$ cat src/rtl/retro_cache_line_controller.sv
// retro_cache_line_controller
// Line refill sequencer for the direct-mapped cartridge cache. A miss can
// first copy a dirty victim line from Storage (cache BRAM) back to Source.
// The line is then filled byte by byte from Source into Storage. Finally the
// tag logic gets a one-cycle install pulse. All bus outputs are registered
// and decoded from the next-state values. This means a waiting request
// stays stable until its completion input arrives.
module retro_cache_line_controller #(
   parameter int  AddressBusWidth = 16,
   parameter int  CacheLineBits   = 7,
   parameter int  CacheIndexBits  = 7,
   localparam int TagLength       = AddressBusWidth - CacheIndexBits - CacheLineBits
) (
   input  logic                                    Clk,
   input  logic                                    ResetN,
   // cache tag/valid side
   input  logic                                    MissValid,
   input  logic [AddressBusWidth-1:0]              MissAddress,
   input  logic                                    VictimDirty,
   input  logic [TagLength-1:0]                    VictimTag,
   output logic                                    MissReady,
   output logic                                    LineInvalidate,
   output logic                                    LineInstall,
   output logic [CacheIndexBits-1:0]               InstallIndex,
   output logic [TagLength-1:0]                    InstallTag,
   // Storage (cache BRAM) byte port
   output logic [CacheIndexBits+CacheLineBits-1:0] StorageAddress,
   output logic                                    StorageAccess,
   output logic                                    StorageWrite,
   output logic [7:0]                              StorageDout,
   input  logic [7:0]                              StorageDin,
   input  logic                                    StorageDataReady,
   // Source (cached device) byte port
   output logic [AddressBusWidth-1:0]              SourceAddress,
   output logic                                    SourceAccess,
   output logic                                    SourceWrite,
   output logic [7:0]                              SourceDout,
   input  logic [7:0]                              SourceDin,
   input  logic                                    SourceReady
);

   typedef enum logic [2:0] {
      ST_IDLE       = 3'd0,
      ST_WB_READ    = 3'd1,
      ST_WB_WRITE   = 3'd2,
      ST_FILL_READ  = 3'd3,
      ST_FILL_WRITE = 3'd4,
      ST_INSTALL    = 3'd5
   } state_t;

   localparam int                       StorageAddrBits = CacheIndexBits + CacheLineBits;
   localparam logic [CacheLineBits-1:0] CNT_LAST        = '1;
   localparam logic [CacheLineBits-1:0] CNT_ONE         = CacheLineBits'(1);

   // sequencing state
   state_t                        state_q, state_d;
   logic [CacheLineBits-1:0]      cnt_q, cnt_d;
   logic [7:0]                    byte_buf_q, byte_buf_d;
   logic [CacheIndexBits-1:0]     miss_index_q, miss_index_d;
   logic [TagLength-1:0]          miss_tag_q, miss_tag_d;
   logic [TagLength-1:0]          victim_tag_q, victim_tag_d;

   // registered outputs
   logic                          miss_ready_q, miss_ready_d;
   logic                          line_install_q, line_install_d;
   logic [StorageAddrBits-1:0]    storage_address_q, storage_address_d;
   logic                          storage_access_q, storage_access_d;
   logic                          storage_write_q, storage_write_d;
   logic [7:0]                    storage_dout_q, storage_dout_d;
   logic [AddressBusWidth-1:0]    source_address_q, source_address_d;
   logic                          source_access_q, source_access_d;
   logic                          source_write_q, source_write_d;
   logic [7:0]                    source_dout_q, source_dout_d;
   logic [TagLength-1:0]          source_tag_d;

   // The byte offset of the missing address does not matter: whole lines move.
   logic                          unused_offset_bits;
   assign unused_offset_bits = ^MissAddress[CacheLineBits-1:0];

   // Next-state and output decode. Outputs are derived from the *_d values,
   // so each registered output matches the state it belongs to.
   always_comb begin
      state_d      = state_q;
      cnt_d        = cnt_q;
      byte_buf_d   = byte_buf_q;
      miss_index_d = miss_index_q;
      miss_tag_d   = miss_tag_q;
      victim_tag_d = victim_tag_q;

      case (state_q)
         ST_IDLE: begin
            if (MissValid) begin
               miss_index_d = MissAddress[CacheLineBits +: CacheIndexBits];
               miss_tag_d   = MissAddress[AddressBusWidth-1 -: TagLength];
               victim_tag_d = VictimTag;
               cnt_d        = '0;
               state_d      = VictimDirty ? ST_WB_READ : ST_FILL_READ;
            end
         end
         ST_WB_READ: begin
            if (StorageDataReady) begin
               byte_buf_d = StorageDin;
               state_d    = ST_WB_WRITE;
            end
         end
         ST_WB_WRITE: begin
            if (SourceReady) begin
               if (cnt_q == CNT_LAST) begin
                  cnt_d   = '0;
                  state_d = ST_FILL_READ;
               end else begin
                  cnt_d   = cnt_q + CNT_ONE;
                  state_d = ST_WB_READ;
               end
            end
         end
         ST_FILL_READ: begin
            if (SourceReady) begin
               byte_buf_d = SourceDin;
               state_d    = ST_FILL_WRITE;
            end
         end
         ST_FILL_WRITE: begin
            if (StorageDataReady) begin
               if (cnt_q == CNT_LAST) begin
                  state_d = ST_INSTALL;
               end else begin
                  cnt_d   = cnt_q + CNT_ONE;
                  state_d = ST_FILL_READ;
               end
            end
         end
         ST_INSTALL: begin
            cnt_d   = '0;
            state_d = ST_IDLE;
         end
         default: begin
            cnt_d   = '0;
            state_d = ST_IDLE;
         end
      endcase

      // output decode from the upcoming state
      miss_ready_d     = (state_d == ST_IDLE);
      line_install_d   = (state_d == ST_INSTALL);

      storage_access_d = (state_d == ST_WB_READ) || (state_d == ST_FILL_WRITE);
      storage_write_d  = (state_d == ST_FILL_WRITE);
      storage_address_d = storage_access_d ? {miss_index_d, cnt_d} : '0;
      storage_dout_d   = storage_write_d ? byte_buf_d : 8'h00;

      source_access_d  = (state_d == ST_WB_WRITE) || (state_d == ST_FILL_READ);
      source_write_d   = (state_d == ST_WB_WRITE);
      source_tag_d     = source_write_d ? victim_tag_d : miss_tag_d;
      source_address_d = source_access_d ? {source_tag_d, miss_index_d, cnt_d} : '0;
      source_dout_d    = source_write_d ? byte_buf_d : 8'h00;
   end

   // State, datapath latches and output registers; reset returns to IDLE at once.
   always_ff @(posedge Clk or negedge ResetN) begin
      if (!ResetN) begin
         state_q           <= ST_IDLE;
         cnt_q             <= '0;
         byte_buf_q        <= '0;
         miss_index_q      <= '0;
         miss_tag_q        <= '0;
         victim_tag_q      <= '0;
         miss_ready_q      <= 1'b1;
         line_install_q    <= 1'b0;
         storage_address_q <= '0;
         storage_access_q  <= 1'b0;
         storage_write_q   <= 1'b0;
         storage_dout_q    <= '0;
         source_address_q  <= '0;
         source_access_q   <= 1'b0;
         source_write_q    <= 1'b0;
         source_dout_q     <= '0;
      end else begin
         state_q           <= state_d;
         cnt_q             <= cnt_d;
         byte_buf_q        <= byte_buf_d;
         miss_index_q      <= miss_index_d;
         miss_tag_q        <= miss_tag_d;
         victim_tag_q      <= victim_tag_d;
         miss_ready_q      <= miss_ready_d;
         line_install_q    <= line_install_d;
         storage_address_q <= storage_address_d;
         storage_access_q  <= storage_access_d;
         storage_write_q   <= storage_write_d;
         storage_dout_q    <= storage_dout_d;
         source_address_q  <= source_address_d;
         source_access_q   <= source_access_d;
         source_write_q    <= source_write_d;
         source_dout_q     <= source_dout_d;
      end
   end

   assign MissReady      = miss_ready_q;
   assign LineInvalidate = MissValid && miss_ready_q;
   assign LineInstall    = line_install_q;
   assign InstallIndex   = miss_index_q;
   assign InstallTag     = miss_tag_q;

   assign StorageAddress = storage_address_q;
   assign StorageAccess  = storage_access_q;
   assign StorageWrite   = storage_write_q;
   assign StorageDout    = storage_dout_q;

   assign SourceAddress  = source_address_q;
   assign SourceAccess   = source_access_q;
   assign SourceWrite    = source_write_q;
   assign SourceDout     = source_dout_q;

endmodule

$ cat config.mk
export PLATFORM = ihp-sg13g2
export DESIGN_NAME = retro_cache_line_controller
export DESIGN_NICKNAME = d
export VERILOG_FILES = /design/src/rtl/retro_cache_line_controller.sv
export SDC_FILE = /design/constraint.sdc
export NUM_CORES = 1
export LEC_CHECK = 0
export CAP_MARGIN = 20
export CORE_UTILIZATION = 28
export CTS_CLUSTER_DIAMETER = 40
export CTS_CLUSTER_SIZE = 4
export DETAILED_ROUTE_END_ITERATION = 16
export DONT_BUFFER_PORTS = 1
export PLACE_DENSITY = 0.54
export SYNTH_ARGS = -nofsm -noshare
export SYNTH_HDL_FRONTEND = slang
export SYNTH_SLANG_ARGS = --single-unit
$ cat constraint.sdc
create_clock -name Clk -period 1.47 [get_ports Clk]
set_clock_uncertainty 0.15 [all_clocks]
set_input_delay 0.0735 -clock Clk [delete_from_list [all_inputs] [get_ports Clk]]
set_output_delay 0.0735 -clock Clk [all_outputs]
set_load 0.01 [all_outputs]
==> impl_metrics.tcl, run 1 <==
set metrics [dict create \
    yosysMostFrequentCell "dfrbpq_1" \
    yosysTopAreaCell "dfrbpq_1" \
    netlist_instances 273 \
    end_kind "flip-flop" \
    ys_seq_elements 80 \
    period_needed_ns 1.40 \
    use_metal2_pct 12.0 \
    startpoint_type "flip-flop" \
    vias 2156 \
    grt_pass1_wl_mm 18.1 \
    irDropWorstVdd_v 0.0215 \
    die_area_um2 33600 \
    hp-class "in -> async" \
    synth_common_cells "80 x dfrbpq_1, 35 x and2_1, 29 x mux2_1" \
    slew_viol_final 0 \
    whs_ns -0.263 \
    gr-usage-all-layers_pct 5.08 \
    hpwl_mm 8.80 \
    row_count 38 \
    syn-cell-area_um2 6150 \
    synth-main-ff-cell "dfrbpq_1" \
    finalPower_w 0.00833 \
    place_area_um2 6330 \
    period_share_pct 95.1 \
    comb_power_share_pct 21.9 \
    io_buffers 0 \
    globalRoutemetal3Util_pct 8.68 \
    grt_max_degree 81 \
    drc 0 \
    layout.nets 391 \
    setup_viol 0 \
    cp_max_fo 8 \
    antenna_found_initial 0 \
    ant_nets 0 \
    synth_top_area_share_pct 63.8 \
    n_fill_cell 1271 \
    viasPerCell 6.18 \
    crit_type "reg -> reg" \
    switching_power_w 0.00184 \
    insertion_delay_ns 0.29 \
    outcome "finished with violations" \
    top_usage_layer "Metal2" \
    p_clk_share_pct 27.7 \
    cp.required_ns 1.50 \
    metal4_usage_pct 0 \
    drtIter0Drc 88 \
    start_util_pct 28.9 \
    finalWirelength_mm 12.4 \
    yosys-top-cells-area "dfrbpq_1 64%, mux2_1 8.6%, and2_1 5.2%, and3_1 2.3%, o21ai_1 2.1%" \
    cts_hold_buf 28 \
    htreeDepth 4 \
    post_drt_wl_per_cell_um 35.7 \
    cts-root-buf "buf_8" \
    synth_fp_nets 313 \
    first_global_vias 2301 \
    cap_viol_max_count 0 \
    coreArea_um2 21200 \
    yosysUniqueCellTypes 34 \
    yosysSeqAreaShare_pct 63.8 \
    worst_slew_pin_slew_ns 0.287 \
    cp.arrival_ns 1.42 \
    gp_congestion 0.523 \
    p_sw_share_pct 22.1 \
    fin_area_um2 7630 \
    final_cells 349 \
    violations "negative hold slack, max-fanout violations" \
    taps 0 \
    num_io_pins 102 \
    dr.pass1.iters 4 \
    syn_area_per_cell_um2 22.5 \
    yosys_warnings 1 \
    power_frac_seq_pct 50.4 \
    globalRouteOverflowTotal 0 \
    fanout_violations 1 \
    dieHeight_um 183 \
    layout-drive-gt1-share_pct 14.9 \
    cts_tree "done" \
    cts_buffers 17 \
    cts_sinks 80 \
    clkTransAtPathRegs_ns 0.03 \
    hold_viol 80 \
    register_area_um2 3920 \
    p_int_w 0.00649 \
    placed_cells_incl_taps 300 \
    max_slew_margin_pct 88.6 \
    p_leak_nw 917 \
    die_w_um 183 \
    area_growth_pct 24.1 \
    fmax_mhz 715 \
    multi_input_area_um2 1960 \
    cts.path.max_buffers 2 \
    diodes 0 \
    power.density_nw_per_um2 1090 \
]
## logic make-up (layout without fill, tap and decap cells)
logic type                Yosys count  after routing  share of synthesized area [%]
AOI/OAI and AO/OA                  33             33                           5.25
xor gates and xnor gates            3              3                          0.708
buffers and inverters              21             97                           4.78
DFF                                80             80                           63.8
muxes                              30             30                           8.88
and+or+nand+nor                   106            106                           16.6
## worst max-delay path, stage by stage, from the launching register on
cell and delay [ns]:
dfrbpq_1 0.19, buf_1 0.11, nand3b_1 0.16, nand2b_1 0.11
mux2_2 0.14, and2_1 0.12, buf_16 0.10, inv_8 0.04
buf_8 0.08, and2_1 0.08
## final cells by class
type,instances,area share [%]
Clock buffer,17,9.82
Timing Repair Buffer,72,12.3
Inverter,8,0.737
Multi-Input combinational cell,172,25.7
Sequential cell,80,51.4
## path summary, 6_finish.rpt
path	start	end	slack [ns]	cells past startpoint
min in group Clk	StorageDataReady	cnt_q[4]	0.05	4
setup reg to reg	SourceAccess	SourceAddress[10]	0.07	9
max in group asynchronous	ResetN	InstallIndex[4]	1.36	0
setup / recovery	SourceAccess	SourceAddress[10]	0.07	9
hold / removal	ResetN	StorageDout[2]	-0.26	0
hold reg to reg	victim_tag_q[1]	victim_tag_q[1]	0.17	1
## repair_timing
| item | in CTS | in global routing |
|---|---|---|
| endpoints found under the hold margin | 144 | 80 |
| setup endpoints to repair | 9 | 51 |
| pin swaps | 0 | 6 |
| setup buffers | 0 | 4 |
| gates resized for setup | 2 | 12 |
| gates cloned | 0 | 0 |
## routing by layer
metal,wire (um),vias to the layer above
Metal1,-,1141
Metal2,6340,999
Metal3,6060,16
Metal4,44,0
Metal5,0,-
## power by group through the flow
| stage | sequential, W | clock, W | combinational, W |
|---|---|---|---|
| after floorplan | 0.00414 | 0 | 0.00128 |
| after global placement | 0.00424 | 0 | 0.00170 |
| after detailed placement | 0.00424 | 0 | 0.00174 |
| after CTS | 0.00422 | 0.00235 | 0.00179 |
| after global routing | 0.00426 | 0.00243 | 0.00201 |
| final | 0.00420 | 0.00230 | 0.00183 |
## state kept, by name, summed over array words and instances (netlist names)
register / flops
state_q: 2
StorageWrite: 1
MissReady: 1
SourceWrite: 1
StorageAddress: 14
InstallTag: 2
byte_buf_q: 8
LineInstall: 1
StorageAccess: 1
InstallIndex: 7
cnt_q: 7
victim_tag_q: 2
SourceAccess: 1
SourceAddress: 16
StorageDout: 8
SourceDout: 8
## through the flow
step | setup slack [ns] | utilization [%] | setup TNS, ns
floorplan | 0.119 | - | 0
global placement | 0.00312 | 29.8 | 0
detailed placement | -0.00959 | 29.8 | -0.0186
CTS | 0.00378 | 35.5 | 0
global route | -0.00322 | 35.9 | -0.00772
finish | 0.0717 | 35.9 | 0
## placed cells by master (no fill, tap or decap), types with 2 or more instances in the layout
master / count
nor3_1: 8
nor2b_1: 11
dlygate4sd3_1: 28
o21ai_1: 14
or2_1: 2
a21oi_1: 10
dfrbpq_2: 2
nand2b_1: 5
and2_1: 35
buf_8: 6
a22oi_1: 2
nand3b_1: 6
inv_1: 7
a21oi_2: 5
dfrbpq_1: 78
nor2_2: 4
mux2_1: 29
xor2_1: 2
buf_16: 17
nand3_1: 3
buf_1: 25
nor2_1: 11
nand2_1: 5
and3_1: 11
buf_2: 9
buf_4: 4
No activity file was read; power rests on OpenSTA's default activity.
==> run 2, diff against run 1 <==
--- a/config.mk
+++ b/config.mk
@@ -12,6 +12,8 @@
 export DETAILED_ROUTE_END_ITERATION = 16
 export DONT_BUFFER_PORTS = 1
 export PLACE_DENSITY = 0.54
+export RECOVER_POWER = 100
+export REMOVE_ABC_BUFFERS = 1
 export SYNTH_ARGS = -nofsm -noshare
 export SYNTH_HDL_FRONTEND = slang
 export SYNTH_SLANG_ARGS = --single-unit
==> impl_metrics.tcl, run 2 (same netlist as run 1, synthesis figures left out) <==
set metrics [dict create \
    ant_nets 0 \
    fin_area_um2 7610 \
    post-place-ws_ns -0.0302 \
    setup_ws_ns 0.0233 \
    diodes 0 \
    taps 0 \
    vias 2186 \
    crit_slowest_cell "dfrbpq_2" \
    startpoint_type "flip-flop" \
    p_sw_share_pct 21.8 \
    period_share_pct 98.4 \
    cp_max_fo 6 \
    gp_congestion 0.455 \
    io_buffers 0 \
    mostFrequentLayoutCells "79 x dfrbpq_1, 34 x and2_1, 32 x dlygate4sd3_1, 30 x buf_1, 29 x mux2_1" \
    cts.path.max_buffers 2 \
    place_area_um2 6250 \
    start_util_pct 28.9 \
    hpwl_mm 8.27 \
    gr-usage-all-layers_pct 4.88 \
    period_needed_ns 1.45 \
    fmax_mhz 691 \
    p_int_w 0.00634 \
    viasPerCell 6.21 \
    clkTransAtPathRegs_ns 0.03 \
    outcome "finished with violations" \
    cp.arrival_ns 1.49 \
    cp.required_ns 1.51 \
    dr.pass1.iters 4 \
    largest_reg_flops 16 \
    drc 0 \
    p_clk_share_pct 28.4 \
    num_io_pins 102 \
    comb_power_share_pct 19.8 \
    first_global_vias 2312 \
    path_common_cell "buf_2" \
    final_common_cell "dfrbpq_1" \
    critPathMaxStageDelay_ns 0.19 \
    violations "negative hold slack, max-fanout violations" \
    globalRouteOverflowTotal 0 \
    dieHeight_um 183 \
    crit_type "reg -> reg" \
    placed_cells_incl_taps 295 \
    coreArea_um2 21200 \
    rsz0062_at_grt "yes" \
    slew_viol_final 0 \
    cts-root-buf "buf_8" \
    final_util_pct 35.8 \
    die_area_um2 33600 \
    cp_cell_sequence "nand4_1 > buf_2 > o21ai_1 > a21oi_2 > xnor2_1 > buf_2 > and3_1" \
    layout.nets 394 \
    grt_max_degree 81 \
    setup_viol 0 \
    cts_buffers 17 \
    worst_slew_pin_slew_ns 0.290 \
    layout-drive-gt1-share_pct 11.6 \
    max_slew_margin_pct 88.4 \
    finalPower_w 0.00811 \
    finalWirelength_mm 11.7 \
    antenna_found_initial 0 \
    die_w_um 183 \
    switching_power_w 0.00177 \
    htreeDepth 4 \
    hp-class "in -> async" \
    hold_viol 80 \
    insertion_delay_ns 0.31 \
    fanout_violations 1 \
    post_drt_wl_per_cell_um 33.4 \
    grt_pass1_wl_mm 17.6 \
    area_growth_pct 23.8 \
    cap_viol_max_count 0 \
    row_count 38 \
    irDropWorstVdd_v 0.0106 \
    cts_tree "done" \
    final_cells 352 \
    power.density_nw_per_um2 1070 \
    whs_ns -0.261 \
    power_frac_seq_pct 51.8 \
    p_leak_nw 913 \
    cts_sinks 80 \
    end_kind "flip-flop" \
    drtIter0Drc 130 \
]
==> run 2: cell count changes in the layout (fill, tap and decap cells not counted), sizes merged <==
cell	change
buf	-1
dlygate4sd3	+4
==> run 2: critical path, delay by kind of cell, from the launching register on <==
| kind | cells | cell delay (ns) |
|---|---|---|
| AOI/OAI and AO/OA | 2 | 0.27 |
| DFF | 1 | 0.19 |
| and+or+nand+nor | 2 | 0.26 |
| xor gates and xnor gates | 1 | 0.18 |
| buffers and inverters | 2 | 0.28 |
==> run 2: cell type report <==
| type | count | area [um2] |
|---|---|---|
| repair buffers | 75 | 945 |
| clock buffers | 17 | 749 |
| multi-input cells | 172 | 1940 |
| flip-flops and latches | 80 | 3920 |
| inverters | 8 | 56.2 |
| fillers | 1295 | 13600 |
==> run 2: routing by layer <==
metal | vias to the layer above | track usage, % | routed length, um
Metal1 | 1146 | - | -
Metal2 | 997 | 13.0 | 6730
Metal4 | 0 | 0 | 139
Metal5 | - | 0 | 0
Metal3 | 43 | 7.15 | 4880
==> run 2: repair_timing <==
item                       in CTS  in global routing
hold endpoints to repair      149                 81
pin swaps                       2                 12
cloned                          0                  0
setup buffers                   0                  7
setup endpoints to repair      11                 39
hold buffers                   31                  1
gates resized for setup         2                  3
==> run 2: final timing paths <==
path	slack (ns)	endpoint	start	cells after the start
min	-0.26	byte_buf_q[1]	ResetN	0
max reg2reg	0.02	StorageAddress[1]	cnt_q[1]	7
min reg2reg	0.17	victim_tag_q[1]	victim_tag_q[1]	1
min in group Clk	0.03	SourceWrite	MissValid	4
max	0.02	StorageAddress[1]	cnt_q[1]	7
max in group asynchronous	1.39	state_q[2]	ResetN	0
==> run 2: power groups by stage <==
stage	sequential, W	clock, W	combinational, W
floorplan	0.00416	0	0.000980
global placement	0.00424	0	0.00152
detailed placement	0.00425	0	0.00154
CTS	0.00422	0.00235	0.00161
global route	0.00426	0.00247	0.00179
finish	0.00420	0.00230	0.00161
==> run 2: per-stage QoR <==
stage,TNS (ns),hold WS [ns]
final,0,-0.261
after floorplan,-2.39,0.0205
after global placement,-0.248,0.0585
after detailed placement,-0.209,0.0525
after CTS,0,-0.262
after global routing,-2.06,-0.254
==> run 3, diff against run 2 <==
--- a/config.mk
+++ b/config.mk
@@ -14,6 +14,7 @@
 export PLACE_DENSITY = 0.54
 export RECOVER_POWER = 100
 export REMOVE_ABC_BUFFERS = 1
+export SETUP_SLACK_MARGIN = 0.5
 export SYNTH_ARGS = -nofsm -noshare
 export SYNTH_HDL_FRONTEND = slang
 export SYNTH_SLANG_ARGS = --single-unit
==> impl_metrics.tcl, run 3 (same netlist as run 1, synthesis figures left out) <==
set metrics [dict create \
    outcome "finished with violations" \
    violations "negative hold slack, max-fanout violations" \
    fmax_mhz 691 \
    start_util_pct 28.9 \
    fanout_violations 1 \
    setup_tns_ns 0 \
    area_growth_pct 32.0 \
    largest_reg_flops 16 \
    cp_max_fo 5 \
    cts_sinks 80 \
    crit_slowest_cell "dfrbpq_2" \
    cp_top_family "simple AND/OR/NAND/NOR gates" \
    slew_viol_final 0 \
    period_share_pct 98.4 \
    final_common_cell "dfrbpq_1" \
    vias 2245 \
    crit_type "reg -> reg" \
    layout-drive-gt1-share_pct 25.2 \
    post_drt_wl_per_cell_um 32.4 \
    cts_hold_buf 28 \
    comb_power_share_pct 25.1 \
    end_kind "flip-flop" \
    cp.required_ns 1.51 \
    startpoint_type "flip-flop" \
    io_buffers 0 \
    finalWirelength_mm 12.1 \
    layout.nets 415 \
    grt_max_degree 81 \
    diodes 0 \
    cts_buffers 17 \
    path_common_cell "buf_1" \
    max_slew_margin_pct 92.0 \
    whs_ns -0.261 \
    critPathMaxStageDelay_ns 0.19 \
    power_frac_seq_pct 48.4 \
    hold_viol 80 \
    p_sw_share_pct 22.3 \
    p_clk_share_pct 26.5 \
    hp-class "in -> async" \
    cp.arrival_ns 1.49 \
    placed_cells_incl_taps 295 \
    globalRouteOverflowTotal 0 \
    cts.path.max_buffers 2 \
    die_w_um 183 \
    rsz0062_at_grt "yes" \
    grt_pass1_wl_mm 17.9 \
    final_cells 373 \
    antenna_found_initial 0 \
    cts-root-buf "buf_8" \
    insertion_delay_ns 0.31 \
    hpwl_mm 8.27 \
    irDropWorstVdd_v 0.0106 \
    cap_viol_max_count 0 \
    first_global_vias 2353 \
    clkTransAtPathRegs_ns 0.03 \
    die_area_um2 33600 \
    finalPower_w 0.00870 \
    cp_cell_sequence "nand4_1 > buf_1 > buf_1 > nor2_2 > mux2_2 > buf_1 > and2_2 > inv_8 > buf_8 > and2_1" \
    drtIter0Drc 109 \
    setup_viol 0 \
    dieHeight_um 183 \
    htreeDepth 4 \
    drc 0 \
    ant_nets 0 \
    crit_buf_inv 5 \
    num_io_pins 102 \
    worst_slew_pin_slew_ns 0.199 \
    p_leak_nw 891 \
    coreArea_um2 21200 \
    power.density_nw_per_um2 1070 \
    gp_congestion 0.455 \
    mostFrequentLayoutCells "76 x dfrbpq_1, 34 x and2_1, 34 x buf_1, 28 x mux2_1, 28 x dlygate4sd3_1" \
    row_count 38 \
    viasPerCell 6.02 \
    period_needed_ns 1.45 \
    switching_power_w 0.00194 \
    p_int_w 0.00675 \
    cts_tree "done" \
    gr-usage-all-layers_pct 4.92 \
    dr.pass1.iters 4 \
    taps 0 \
]
-- run 3: cell count changes in the layout (fill, tap and decap cells not counted), moves of 6 or more --
cell,delta
a21oi_1,-7
a21oi_2,+7
buf_2,+9
buf_8,+11
nor2_1,-6
nor2_2,+6
nor3_1,-7
nor3_2,+7
-- run 3: path summary, 6_finish.rpt --
path,startpoint,to,slack (ns),cells past startpoint
setup / recovery,cnt_q[0],SourceAddress[9],0.02,10
hold / removal,ResetN,byte_buf_q[1],-0.26,0
setup reg to reg,cnt_q[0],SourceAddress[9],0.02,10
hold reg to reg,victim_tag_q[1],victim_tag_q[1],0.17,1
max in group asynchronous,ResetN,SourceAddress[14],1.38,0
min in group Clk,SourceReady,cnt_q[2],0.01,4
-- run 3: per-layer routing --
layer	wire [um]	track usage [%]
Metal5	0	0
Metal4	116	0
Metal3	4870	7.13
Metal2	7090	13.2
-- run 3: power groups by stage --
stage	registers [W]	logic [W]	clock network [W]
after floorplan	0.00416	0.000980	0
after global placement	0.00424	0.00152	0
final	0.00421	0.00219	0.00230
after CTS	0.00423	0.00192	0.00235
after detailed placement	0.00425	0.00154	0
after global routing	0.00426	0.00238	0.00247
-- run 3: repair_timing --
item | in CTS | in global routing
gates resized for setup | 42 | 35
pin swaps | 26 | 22
endpoints found under the setup margin | 81 | 80
setup buffers | 16 | 17
hold endpoints to repair | 147 | 85
-- run 3: worst register-to-register path, delay by kind of cell (launching register included) --
family / cells / stage delay [ns]
flops: 1 / 0.19
simple gates: 4 / 0.41
buf+inv: 5 / 0.39
mux: 1 / 0.19
-- run 3: metrics by stage --
stage          cell area, um2  setup WS, ns  utilization (%)
2_1_floorplan            5910        -0.182                -
3_3_place_gp             6250       -0.0360             29.5
3_5_place_dp             6250       -0.0302             29.5
4_1_cts                  7800        0.0583             36.7
5_1_grt                  8110       -0.0876             38.2
6_report                 8110        0.0228             38.2
-- run 3: cell type report --
cell class	instances	area, um2
Sequential cell	80	3930
Fill cell	1268	13100
Clock buffer	17	749
Inverter	8	78.0
Multi-Input combinational cell	172	2060
Timing Repair Buffer	96	1300
